## config.mk

```make
export PLATFORM = asap7
export DESIGN_NAME = sap_out_display
export DESIGN_NICKNAME = d
export VERILOG_FILES = /design/src/rtl/sap_out_display.sv
export SDC_FILE = /design/constraint.sdc
export NUM_CORES = 1
export LEC_CHECK = 0
export BUFFER_PORTS_ARGS = -buffer_cell BUFx2_ASAP7_75t_R
export CAP_MARGIN = 40
export CORE_AREA = 0.8 0.8 10.2 10.4
export CORNER = BC
export CTS_CLUSTER_SIZE = 8
export DETAILED_ROUTE_END_ITERATION = 12
export DIE_AREA = 0 0 11 11.2
export PLACE_DENSITY_LB_ADDON = 0.15
export SLEW_MARGIN = 10
export SYNTH_ARGS = -nofsm -noshare
export SYNTH_HDL_FRONTEND = slang
export SYNTH_SLANG_ARGS = --single-unit
export TNS_END_PERCENT = 100
```

## constraint.sdc

```tcl
# times in ps, capacitances in fF
create_clock -name clk -period 273 [get_ports clk]
set_clock_uncertainty 5 [all_clocks]
set_input_delay 54.6 -clock clk [delete_from_list [all_inputs] [get_ports clk]]
set_output_delay 54.6 -clock clk [all_outputs]
set_load 1 [all_outputs]
```

## src/rtl/sap_out_display.sv

```systemverilog
// Output-port stage for the SAP-1: captures OUT values, converts them to BCD by
// sequential double-dabble and scans a 4-digit common-anode 7-segment display.
module sap_out_display #(
    parameter int SCAN_DIV    = 1000,
    parameter int SIGNED_MODE = 0
) (
    input  logic        clk,
    input  logic        rst,
    input  logic [7:0]  DATA_IN,
    input  logic        LO,
    output logic [11:0] BCD,
    output logic        NEG,
    output logic        BUSY,
    output logic        DONE,
    output logic [3:0]  AN,
    output logic [6:0]  SEG
);

    typedef enum logic [1:0] {IDLE, CONV, COMMIT} state_t;

    localparam logic [15:0] SCAN_LAST = 16'(SCAN_DIV - 1);
    localparam logic [6:0]  SEG_BLANK = 7'b1111111;
    localparam logic [6:0]  SEG_MINUS = 7'b0111111;

    state_t      state, state_nxt;
    logic [7:0]  shift_q;
    logic [11:0] acc_q;
    logic [11:0] acc_adj;
    logic [3:0]  bit_cnt;
    logic        sign_q;
    logic        cap_neg;
    logic [7:0]  cap_mag;
    logic [15:0] scan_cnt;
    logic [1:0]  digit_idx;

    // 8'h80 negates to itself, which is exactly the unsigned magnitude 128.
    assign cap_neg = (SIGNED_MODE != 0) && DATA_IN[7];
    assign cap_mag = cap_neg ? (~DATA_IN + 8'd1) : DATA_IN;

    always_comb begin
        acc_adj = acc_q;
        for (int i = 0; i < 3; i++) begin
            if (acc_q[4*i +: 4] >= 4'd5)
                acc_adj[4*i +: 4] = acc_q[4*i +: 4] + 4'd3;
        end
    end

    always_ff @(posedge clk or posedge rst) begin
        if (rst)
            state <= IDLE;
        else
            state <= state_nxt;
    end

    always_comb begin
        state_nxt = state;
        case (state)
            IDLE:    state_nxt = IDLE;
            CONV:    if (bit_cnt == 4'd7) state_nxt = COMMIT;
            COMMIT:  state_nxt = IDLE;
            default: state_nxt = IDLE;
        endcase
        // A new load always wins, even over a pending commit.
        if (!LO)
            state_nxt = CONV;
    end

    always_ff @(posedge clk or posedge rst) begin
        if (rst) begin
            shift_q <= 8'd0;
            acc_q   <= 12'd0;
            bit_cnt <= 4'd0;
            sign_q  <= 1'b0;
            BCD     <= 12'd0;
            NEG     <= 1'b0;
            DONE    <= 1'b0;
        end else begin
            DONE <= 1'b0;
            if (!LO) begin
                shift_q <= cap_mag;
                sign_q  <= cap_neg;
                acc_q   <= 12'd0;
                bit_cnt <= 4'd0;
            end else begin
                case (state)
                    CONV: begin
                        acc_q   <= {acc_adj[10:0], shift_q[7]};
                        shift_q <= {shift_q[6:0], 1'b0};
                        bit_cnt <= bit_cnt + 4'd1;
                    end
                    COMMIT: begin
                        BCD  <= acc_q;
                        NEG  <= sign_q;
                        DONE <= 1'b1;
                    end
                    default: ;
                endcase
            end
        end
    end

    assign BUSY = (state != IDLE);

    always_ff @(posedge clk or posedge rst) begin
        if (rst) begin
            scan_cnt  <= 16'd0;
            digit_idx <= 2'd0;
        end else if (scan_cnt == SCAN_LAST) begin
            scan_cnt  <= 16'd0;
            digit_idx <= digit_idx + 2'd1;
        end else begin
            scan_cnt <= scan_cnt + 16'd1;
        end
    end

    function automatic logic [6:0] seg_of(input logic [3:0] d);
        case (d)
            4'd0:    return 7'b1000000;
            4'd1:    return 7'b1111001;
            4'd2:    return 7'b0100100;
            4'd3:    return 7'b0110000;
            4'd4:    return 7'b0011001;
            4'd5:    return 7'b0010010;
            4'd6:    return 7'b0000010;
            4'd7:    return 7'b1111000;
            4'd8:    return 7'b0000000;
            4'd9:    return 7'b0010000;
            default: return SEG_BLANK;
        endcase
    endfunction

    assign AN = ~(4'b0001 << digit_idx);

    // Leading zeros are blanked; units always shows a digit.
    always_comb begin
        SEG = SEG_BLANK;
        case (digit_idx)
            2'd0: SEG = seg_of(BCD[3:0]);
            2'd1: if (BCD[11:8] != 4'd0 || BCD[7:4] != 4'd0) SEG = seg_of(BCD[7:4]);
            2'd2: if (BCD[11:8] != 4'd0) SEG = seg_of(BCD[11:8]);
            2'd3: if (NEG) SEG = SEG_MINUS;
            default: SEG = SEG_BLANK;
        endcase
    end

endmodule

```

Word level (Yosys, flattened, before mapping)
Memories as Yosys holds them, arrays and structs flattened.
Index checks and enable logic that the tools add are counted.
Storage, ports and cells
  register bits: 57
  bits in read-only memories: 336
  bits of input ports: 11
  output and inout port bits: 26
  logic and storage cells: 55
  memories kept: 3
Memories
  (no name shown): words 16, width 7, read ports 1, clocked after Yosys merged registers in 0, wr ports 0, line 117  | case (d)
  (no name shown): words 16, width 7, read ports 1, clocked after Yosys merged registers in 0, wr ports 0, line 117
  (no name shown): words 16, width 7, read ports 1, clocked after Yosys merged registers in 0, wr ports 0, line 117
Operators by class
  add/subtract/negate cells: 6
  order comparisons: 3
  equality and inequality tests: 9
  shifts and indexed selects: 1
  muxes and demuxes: 18
  bitwise logic cells: 1
  reductions and logical operators: 6
Operator list (number)
  7-bit one-hot mux with 4 select lines: 1
  12-bit 2-to-1 mux: 2
  16-bit by 1-bit adder with 16-bit output (second input constant): 1
  16-bit by 10-bit == test with 1-bit output (second input constant): 1
  16-bit 2-to-1 mux: 1
  4-bit 2-to-1 mux: 4
  8-bit 2-to-1 mux: 2
  7-bit 2-to-1 mux: 2
  4-bit by 3-bit >= comparator with 1-bit output (second input constant): 3
  4-bit by 2-bit adder with 4-bit output (second input constant): 2
  4-bit nonzero test: 2
  2-bit == test (second input constant): 3
  2-bit 2-to-1 mux: 3
  4-bit by 1-bit adder with 4-bit output (second input constant): 1
  2-bit by 1-bit == test with 1-bit output (second input constant): 2
  4-bit by 3-bit == test with 1-bit output (second input constant): 1
  4-bit inverter: 1
  1-bit by 2-bit << shifter with 4-bit output (first input constant): 1
  3-bit by 2-bit adder with 3-bit output (second input constant): 1
  3-bit 2-to-1 mux: 1
  3-bit != test (second input constant): 1
  2-bit by 1-bit adder with 2-bit output (second input constant): 1
  2-bit logical NOT: 1
  1-bit 2-to-1 mux: 2
  other kinds (4): 4

Longest topological paths before layout
Gate-level depths: netlist of the first run.
  depth after elaboration: 4
  depth in mapped cells: 7
  gate-level depth less buffers: 5

Worst setup path before layout of the first run
Ideal clock, no wire load.
  path type: reg-to-output
  start point: reg BCD[11]
  end point: out SEG[3]
  arrival time: 165.3 ps
  data required time: 213.4 ps
  setup slack: 48.1 ps
  cell stages (with the launch flop): 7
  path buffers: 1
  cell sequence: DFFASRHQNx1 -> BUFx2 -> AND4x1 -> OAI22x1 -> NAND2x1 -> AND5x1 -> OR3x1
On the way
  longest elaborated chain between the ends: 4
  elaborated cells on any way between the ends: 6
  classes of those cells: mux: 3; reduce/logical: 2; memory: 1
Ends and longest elaborated chain
  start: declaration: line 11  | output logic [11:0] BCD,
  start signal: assignment: line 92  | BCD <= acc_q;
  parallel branches: the longest is 3 deep, another holds memory read 16 x 7 bit
  7-bit one-hot mux with 4 select lines (*): line 137  | case (digit_idx)
  end: declaration: line 16  | output logic [6:0] SEG
Mark *: on every way between the ends.

Worst setup path after layout of the first run
  start point: reg BCD[5]
  end point: out SEG[5]
On the way
  longest elaborated chain between the ends: 4
  elaborated cells on any way between the ends: 5
  classes of those cells: mux: 2; reduce/logical: 2; memory: 1
Ends and longest elaborated chain
  parallel branches: the longest is 2 deep, another holds memory read 16 x 7 bit
  7-bit 2-to-1 mux (*): line 139  | 2'd1: if (BCD[11:8] != 4'd0 || BCD[7:4] != 4'd0) SEG = seg_of(BCD[7:4]);
  7-bit one-hot mux with 4 select lines (*): line 137
Marked as above.

==> impl_metrics.csv, run 1 <==
group,metric,value,unit
route,wl_m4,78,µm
die,io_pins,37,
worst_setup_path,path_max_fanout,6,
synthesis,yosysSeqAreaShare,41.85,%
synthesis,synth.distinct_cells,31,
route,wl_m3,478,µm
power_and_ir_drop,ir_worst_vdd,2412,µV
worst_setup_path,cp.required,213,ps
die,row_count,35,
timing,hold-worst-slack,14.94,ps
cells_and_area,layoutNonFillerInstCount,564,
power_and_ir_drop,totalPowerFinal,0.5152,mW
die,initial_core_util,58.48,%
cts,cts.sinks,57,
cts,root_buffer,"BUFx2",
placed_design,gp_congestion,0.5739,
cells_and_area,antennaDiodeCount,0,
timing,setup_viol,0,
run_status,status,"finished, final reports clean",
synthesis,synth_area_leaders,"DFFASRHQNx1 (42%), AO21x1 (6.6%), NAND2x1 (5.8%), OA21x2 (5.1%), BUFx2 (4.1%)",
power_and_ir_drop,swShare,29.51,%
timing,relSlewSlack,62.44,%
power_and_ir_drop,p_sw,0.1520,mW
cts,clk_latency,44,ps
die,die_height,11.20,µm
placed_design,port_buffers,35,
route,via_count,3757,
synthesis,syn_area,51.63,µm²
die,core,88.28,µm²
power_and_ir_drop,powerDensity,8341,mW/mm²
cts,clkTransAtPathRegs,22,ps
route,highest_layer,"M5",
timing,final-hold-violation-count,0,
power_and_ir_drop,p_int,0.3632,mW
timing,fmax,3.716,GHz
route,drt-vias-per-instance,6.661,
worst_setup_path,r2r_end,"scan_cnt[15]",
route,route.detailed.drc,0,
cts,ctsHoldBuffers,0,
route,wirelength,906,µm
worst_setup_path,r2r-start,"scan_cnt[0]",
global_routing,grt_max_degree,41,
placed_design,dp_cells,529,
placed_design,dp_hpwl,653.4,µm
worst_setup_path,timing.critical_path.from_type,"register",
power_and_ir_drop,share_seq_of_total_power,40.8,%
worst_setup_path,r2r_cells,5,
worst_setup_path,critPathCapture,"SEG[5]",
worst_setup_path,arrival,210,ps
route,wire_per_inst,1.606,µm
synthesis,yosys_register_bits,57,
worst_setup_path,critical_path_class,"reg -> out",
die,die_area,123.2,µm²
die,die_w,11,µm
cts,numCtsBuffers,9,
cts,cts_buffer_depth,2,
worst_setup_path,cp-end-kind,"primary output",
global_routing,grt_pass1_vias,3488,
cells_and_area,drive_above_1_share,36.44,%
timing,period_needed,269.1,ps
synthesis,avgSynthCellArea,0.1348,µm²
synthesis,syn_inst,383,
timing,rsz0062_at_grt,"yes",
route,drt-m2-wl,330,µm
cells_and_area,final_util,69.98,%
timing,worst_pin_slew,120.2,ps
worst_setup_path,timing.reg2reg.setup_slack,42,ps
power_and_ir_drop,p_clk_share,47.8,%
synthesis,yosysTopAreaCell,"DFFASRHQNx1",
cells_and_area,fin_nets,502,
route,drt_iter0_drc,139,
worst_setup_path,cp-startpoint,"BCD[5]",
cts,h-tree-depth,3,
global_routing,grt_pass1_wl,1.515,mm
power_and_ir_drop,pwr-share-comb,11.4,%
cts,cts_tree,"done",
cells_and_area,fill_cells,506,
synthesis,yosysWarnings,1,
route,drtPass1Iterations,2,
route,detail-route-antenna-nets,0,
synthesis,synth_top_area_share,41.85,%
power_and_ir_drop,p_leak,39.22,nW
global_routing,grtUsageTotal,9.323,%
cells_and_area,syn_to_final_growth,19.66,%
job,cap_violations,0,
timing,drv_slew,0,
worst_hold_path,hold_path.class,"in -> reg",
timing,fin_crit_sh,98.58,%
global_routing,overflow,0,
cells in the final DEF (no fill, tap or decap), drive strengths merged, types with 3 or more instances in the layout:
cell type,Yosys,routed
OR2,10,10
BUF,29,83
AND3,11,11
XOR2,11,11
AO221,5,5
NOR2,6,6
OAI22,5,5
XNOR2,6,6
AND2,19,19
TIEHI,1,57
OR4,5,5
AO21,39,39
AO32,4,4
DFFASRHQN,57,57
OAI21,11,11
OA211,17,17
OA21,26,26
AND4,11,11
INV,44,45
AOI21,3,3
OR3,20,20
NAND2,34,34
sequential cells by signal (all words and copies together), names as in the netlist:
signal and cells:
BCD 12, state 2, acc_q 12, scan_cnt 16
bit_cnt 4, DONE 1, shift_q 8, digit_idx 2
worst min path at each step:
stage / start / end / slack (ps) / cells past startpoint
2_1_floorplan: scan_cnt[0] / scan_cnt[0] / 35 / 0
3_3_place_gp: scan_cnt[0] / scan_cnt[0] / 37 / 0
3_5_place_dp: scan_cnt[0] / scan_cnt[0] / 38 / 0
4_1_cts: DATA_IN[4] / shift_q[4] / 14 / 2
5_1_grt: DATA_IN[4] / shift_q[4] / 11 / 2
6_report: DATA_IN[4] / shift_q[4] / 15 / 2
metrics by stage:
stage | setup TNS [ps] | setup slack [ps] | instance area [µm²]
after floorplan | 0 | 48.13 | 54.08
after global placement | 0 | 34.85 | 57.90
after detailed placement | 0 | 32.96 | 57.90
after CTS | 0 | 1.444 | 61.12
after global routing | -10.97 | -3.852 | 61.78
final | 0 | 3.883 | 61.78
critical path, cell delays in order, from the launching register on:
cell and delay [ps]:
DFFASRHQNx1 55, NAND2x1 32, OAI22x1 12, AO221x1 21
OA211x2 27, INVx1 6, BUFx2 13
timing repair:
action | CTS | global route
pin swaps | 0 | 3
resized for setup | 1 | 5
setup buffers | 17 | 4
setup endpoints to repair | 6 | 6
Yosys cell counts:
library cell	n
OAI21x1	11
AOI211x1	1
TIEHIx1	1
OR4x1	5
OA22x2	1
AO22x1	1
XOR2x2	11
AO32x1	4
OA21x2	26
OAI22x1	5
AO222x2	1
OR2x2	10
AND4x1	11
INVx1	44
AND5x1	1
TIELOx1	1
OR3x1	20
AOI21x1	3
OR5x1	1
DFFASRHQNx1	57
NOR2x1	6
AO21x1	39
XNOR2x2	6
AND3x1	11
NAND2x1	34
NAND3x1	1
BUFx2	29
AND2x2	19
AO221x1	5
NOR3x1	1
OA211x2	17
cell type report:
class,count,area (µm²),area share [%]
tie cells,58,2.537,4.107
clock buffers,13,1.531,2.478
well taps,70,2.041,3.304
multi-input cells,251,26.05,42.18
clock inverters,1,0.07290,0.1180
repair buffers,70,5.963,9.653
flip-flops and latches,57,21.61,34.98
inverters,44,1.968,3.186
power groups by stage:
stage,sequential (mW),clock [mW],combinational (mW)
2_1_floorplan,0.214,0,0.0528
3_3_place_gp,0.216,0,0.0572
3_5_place_dp,0.216,0,0.0577
4_1_cts,0.210,0.248,0.0582
5_1_grt,0.211,0.258,0.0622
6_report,0.210,0.246,0.0588
metal layers:
layer | vias up | global-route usage (%)
M2 | 2071 | 19.99
M6 | 0 | 0
M1 | 1464 | -
M3 | 197 | 20.08
M4 | 25 | 2.763
M7 | - | 0
M5 | 0 | 2.530
logic make-up after synthesis:
logic type	count (synthesis)	synth area share, %
AND/OR/NAND/NOR	120	21.18
buffers and inverters	73	7.823
XOR/XNOR	17	5.281
AO/OA/AOI/OAI	114	23.69
flip-flops	57	41.85
other	2	0.1694
No activity file was read; power rests on OpenSTA's default activity.
==> run 2: changes to the inputs <==
- GPL_TIMING_DRIVEN: unset -> 0
==> impl_metrics.csv, run 2 (synthesized netlist as in run 1, its figures left out) <==
group,metric,value,unit
timing,fmax,3.635,GHz
die,core,88.28,µm²
route,via_count,3672,
power_and_ir_drop,ir_worst_vdd,2742,µV
run_status,status,"finished with violations",
route,drt-m2-wl,313,µm
worst_setup_path,r2r_cells,5,
worst_setup_path,worstPathCellList,"BUFx6f, AND4x2, OAI22x1, AO221x1, OA211x2, INVx2, BUFx3",
die,initial_core_util,58.48,%
die,row_count,35,
global_routing,grt_pass1_vias,3232,
worst_setup_path,cp.required,213,ps
worst_setup_path,cp-end-kind,"primary output",
cells_and_area,final_common_cell,"BUFx2",
run_status,violations,"setup timing",
timing,setup_viol,3,
route,wl_m3,452,µm
cts,h-tree-depth,3,
cts,cts_buffer_depth,2,
placed_design,port_buffers,35,
cells_and_area,multi_input_area,25.97,µm²
cts,cts.sinks,57,
cells_and_area,fill_cells,485,
cts,numCtsBuffers,9,
global_routing,grt_pass1_wl,1.409,mm
timing,worst_pin_slew,62.91,ps
worst_setup_path,critical_path_class,"reg -> out",
timing,rsz0062_at_grt,"yes",
power_and_ir_drop,p_leak,37.69,nW
route,route.detailed.drc,0,
global_routing,overflow,0,
route,drtPass1Iterations,3,
worst_hold_path,hold_path.class,"in -> async",
cells_and_area,largest_reg_flops,16,
power_and_ir_drop,totalPowerFinal,0.5103,mW
die,die_height,11.20,µm
timing,hold-worst-slack,13.95,ps
global_routing,grt_max_degree,41,
cells_and_area,syn_to_final_growth,19.23,%
route,detail-route-antenna-nets,0,
cells_and_area,regMostFlops,"scan_cnt",
placed_design,gp_congestion,0.5673,
cells_and_area,drive_above_1_share,37.30,%
timing,period_needed,275.1,ps
worst_setup_path,worst_path_max_delay_cell,"DFFASRHQNx1",
cells_and_area,most-common-layout-cells,"BUFx2 (60), DFFASRHQNx1 (57), TIEHIx1 (57)",
placed_design,dp_hpwl,649.3,µm
route,wire_per_inst,1.500,µm
worst_setup_path,path_max_fanout,5,
cells_and_area,largest_registers,"scan_cnt (16), BCD (12), acc_q (12)",
global_routing,grtUsageTotal,8.663,%
cts,clkTransAtPathRegs,23,ps
timing,fin_crit_sh,100.8,%
route,drt-vias-per-instance,6.488,
route,wl_m4,65,µm
timing,postLayoutSetupSlackWorst,-2.137,ps
die,die_area,123.2,µm²
route,drt_iter0_drc,89,
job,cap_violations,0,
die,io_pins,37,
route,wirelength,849,µm
cts,cts_tree,"done",
worst_setup_path,max_stage_delay,48,ps
power_and_ir_drop,powerDensity,8290,mW/mm²
worst_setup_path,arrival,216,ps
timing,final-hold-violation-count,0,
worst_setup_path,timing.critical_path.from_type,"register",
timing,relSlewSlack,80.34,%
cells_and_area,fin_nets,502,
die,die_w,11,µm
timing,drv_slew,0,
cells_and_area,antennaDiodeCount,0,
cells_and_area,regArea,21.61,µm²
timing,finalSetupTns,-4.054,ps
cts,clk_latency,44,ps
cts,root_buffer,"BUFx2",
[run 2: cell count changes in the layout (fill, tap and decap cells not counted), sizes merged]
cell / before / now
INV: 45 / 47
[run 2: report_power, final]
| group | total [mW] | internal [mW] | switching [mW] |
|---|---|---|---|
| sequential | 0.208 | 0.201 | 0.00709 |
| combinational | 0.0635 | 0.0291 | 0.0343 |
| clock | 0.239 | 0.120 | 0.118 |
| total | 0.510 | 0.351 | 0.160 |
[run 2: area by class of cell]
| cell class | instances | area share (%) |
|---|---|---|
| Timing Repair Buffer | 41 | 5.495 |
| Sequential cell | 57 | 35.10 |
| Inverter | 44 | 3.316 |
| Buffer | 29 | 3.837 |
| Clock buffer | 13 | 2.226 |
| Tie cell | 58 | 4.121 |
| Multi-Input combinational cell | 251 | 42.18 |
| Tap cell | 70 | 3.316 |
| Clock inverter | 3 | 0.4027 |
[run 2: path summary, 6_finish.rpt]
path                              from      endpoint  slack [ps]
hold reg to reg            scan_cnt[0]   scan_cnt[0]          36
min in group clk            DATA_IN[0]    shift_q[0]          15
setup / recovery               BCD[11]        SEG[5]          -2
setup reg to reg           scan_cnt[0]  scan_cnt[15]          42
max in group asynchronous          rst        BCD[7]         195
hold / removal                     rst    shift_q[6]          14
[run 2: timing repair]
item	CTS	global route
setup endpoints to repair	7	6
pin swaps	6	7
setup buffers	2	3
gates resized for setup	18	7
hold buffers	0	0
[run 2: metrics by stage]
stage / std cells / setup WS (ps) / cell area (µm²) / utilization, %
4_1_cts: 563 / -5.440 / 61.10 / 69.22
5_1_grt: 566 / -11.24 / 61.56 / 69.73
3_5_place_dp: 545 / 28.12 / 59.01 / 66.84
3_3_place_gp: 544 / 29.55 / 58.67 / 66.46
2_1_floorplan: 439 / 48.13 / 54.08 / -
6_report: 566 / -2.137 / 61.56 / 69.73
[run 2: worst max-delay path, delay by kind of cell, from the launching register on]
family,cells,cell delay [ps]
buf+inv,3,33
simple gates,1,34
compound gates,3,57
flops,1,48
[run 2: metal layers]
metal | share of wire [%] | global-route usage [%]
M7 | 0 | 0
M5 | 2.0 | 2.803
M4 | 7.7 | 1.951
M6 | 0 | 0
M3 | 53 | 18.81
M2 | 37 | 18.58
==> run 3: changes to the inputs <==
- SKIP_CTS_REPAIR_TIMING: unset -> 1
==> impl_metrics.csv, run 3 (synthesized netlist as in run 1, its figures left out) <==
group,metric,value,unit
timing,finalSetupTns,-8.254,ps
die,initial_core_util,58.48,%
cts,cts_buffer_depth,2,
timing,drv_slew,0,
cells_and_area,most-common-layout-cells,"BUFx2 (61), DFFASRHQNx1 (57), TIEHIx1 (57)",
cells_and_area,regMostFlops,"scan_cnt",
run_status,violations,"setup timing",
timing,period_needed,277.4,ps
worst_setup_path,arrival,218,ps
timing,final-hold-violation-count,0,
cts,clk_latency,44,ps
placed_design,port_buffers,35,
global_routing,overflow,0,
worst_setup_path,cp.required,213,ps
cells_and_area,regArea,21.61,µm²
worst_hold_path,hold_path.class,"in -> async",
timing,worst_pin_slew,62.51,ps
global_routing,grt_pass1_vias,3207,
global_routing,grtUsageTotal,8.565,%
cts,root_buffer,"BUFx2",
power_and_ir_drop,p_leak,38.02,nW
cells_and_area,largest_reg_flops,16,
worst_setup_path,max_stage_delay,48,ps
worst_setup_path,path_max_fanout,6,
timing,fmax,3.604,GHz
cells_and_area,syn_to_final_growth,19.60,%
timing,fin_crit_sh,101.6,%
cells_and_area,multi_input_area,25.97,µm²
route,route.detailed.drc,0,
worst_setup_path,cp-end-kind,"primary output",
worst_setup_path,cp_num_buf_inv,2,
global_routing,grt_max_degree,41,
die,die_height,11.20,µm
die,die_w,11,µm
worst_setup_path,worstPathCellList,"BUFx6f, AND4x2, OAI22x1, NAND2x1, AND5x1, OR3x1, BUFx3",
job,cap_violations,0,
route,wirelength,857,µm
cts,cts_tree,"done",
cts,h-tree-depth,3,
cts,cts.sinks,57,
worst_setup_path,cp_top_family,"simple AND/OR/NAND/NOR gates",
cells_and_area,drive_above_1_share,37.55,%
timing,rsz0062_at_grt,"yes",
cts,clkTransAtPathRegs,23,ps
worst_setup_path,timing.critical_path.from_type,"register",
cells_and_area,largest_registers,"scan_cnt (16), BCD (12), acc_q (12)",
placed_design,dp_hpwl,649.3,µm
cells_and_area,fin_nets,504,
placed_design,gp_congestion,0.5673,
cells_and_area,fill_cells,479,
cts,numCtsBuffers,9,
route,drtPass1Iterations,4,
route,via_count,3672,
timing,setup_viol,3,
power_and_ir_drop,ir_worst_vdd,2753,µV
cells_and_area,antennaDiodeCount,0,
die,io_pins,37,
placed_design,dp_cells,545,
die,row_count,35,
worst_setup_path,critical_path_class,"reg -> out",
route,drt_iter0_drc,87,
cells_and_area,layoutNonFillerInstCount,568,
run_status,status,"finished with violations",
die,die_area,123.2,µm²
route,wire_per_inst,1.509,µm
timing,relSlewSlack,80.46,%
power_and_ir_drop,totalPowerFinal,0.5106,mW
route,detail-route-antenna-nets,0,
global_routing,grt_pass1_wl,1.394,mm
power_and_ir_drop,powerDensity,8269,mW/mm²
route,drt-vias-per-instance,6.465,
timing,postLayoutSetupSlackWorst,-4.448,ps
worst_setup_path,worst_path_max_delay_cell,"DFFASRHQNx1",
die,core,88.28,µm²
cells_and_area,final_common_cell,"BUFx2",
run 3: worst paths after layout:
check | endpoint | start | slack (ps) | cells past startpoint
max in group asynchronous | BCD[7] | rst | 195 | 3
worst min-delay path | shift_q[6] | rst | 14 | 2
min in group clk | shift_q[0] | DATA_IN[0] | 14 | 2
worst max register to register | scan_cnt[15] | scan_cnt[0] | 42 | 5
worst min register to register | scan_cnt[0] | scan_cnt[0] | 36 | 0
worst max-delay path | SEG[3] | BCD[11] | -4 | 7
run 3: power breakdown:
part	switching, mW	total, mW	internal, mW
logic	0.0342	0.0634	0.0292
registers	0.00712	0.208	0.201
clock network	0.119	0.239	0.120
total	0.160	0.511	0.351
run 3: through the flow:
step / utilization (%) / worst slack, ps / cell area [µm²] / hold slack (ps)
floorplan: - / 48.13 / 54.08 / 35.20
global route: 69.94 / -12.69 / 61.75 / 9.493
detailed placement: 66.84 / 28.12 / 59.01 / 38.45
finish: 69.94 / -4.448 / 61.75 / 13.76
global placement: 66.46 / 29.55 / 58.67 / 37.47
CTS: 68.67 / -20.94 / 60.62 / 12.88
run 3: area by class of cell:
class,count,area share (%)
buffer,29,3.802
tap,70,3.306
sequential,57,34.99
multi-input combinational,251,42.05
clock buffer,13,2.220
timing repair buffer,43,5.762
inverter,44,3.353
tie,58,4.109
clock inverter,3,0.4014
run 3: worst register-to-register path, stage by stage, from the launching register on:
cell         delay [ps]
DFFASRHQNx1          57
OR5x1                46
OR4x1                34
OR2x2                24
OR4x1                29
XOR2x2               25
run 3: metal layers:
metal  GRT usage, %  vias up  part of all wire (%)  wire [µm]
M6                0        0                     0          0
M4            1.886       24                   7.4         63
M1                -     1470                     -          -
M3            18.53      153                    53        456
M7                0        -                     0          0
M2            18.46     2025                    37        318
M5            2.803        0                   2.1         18
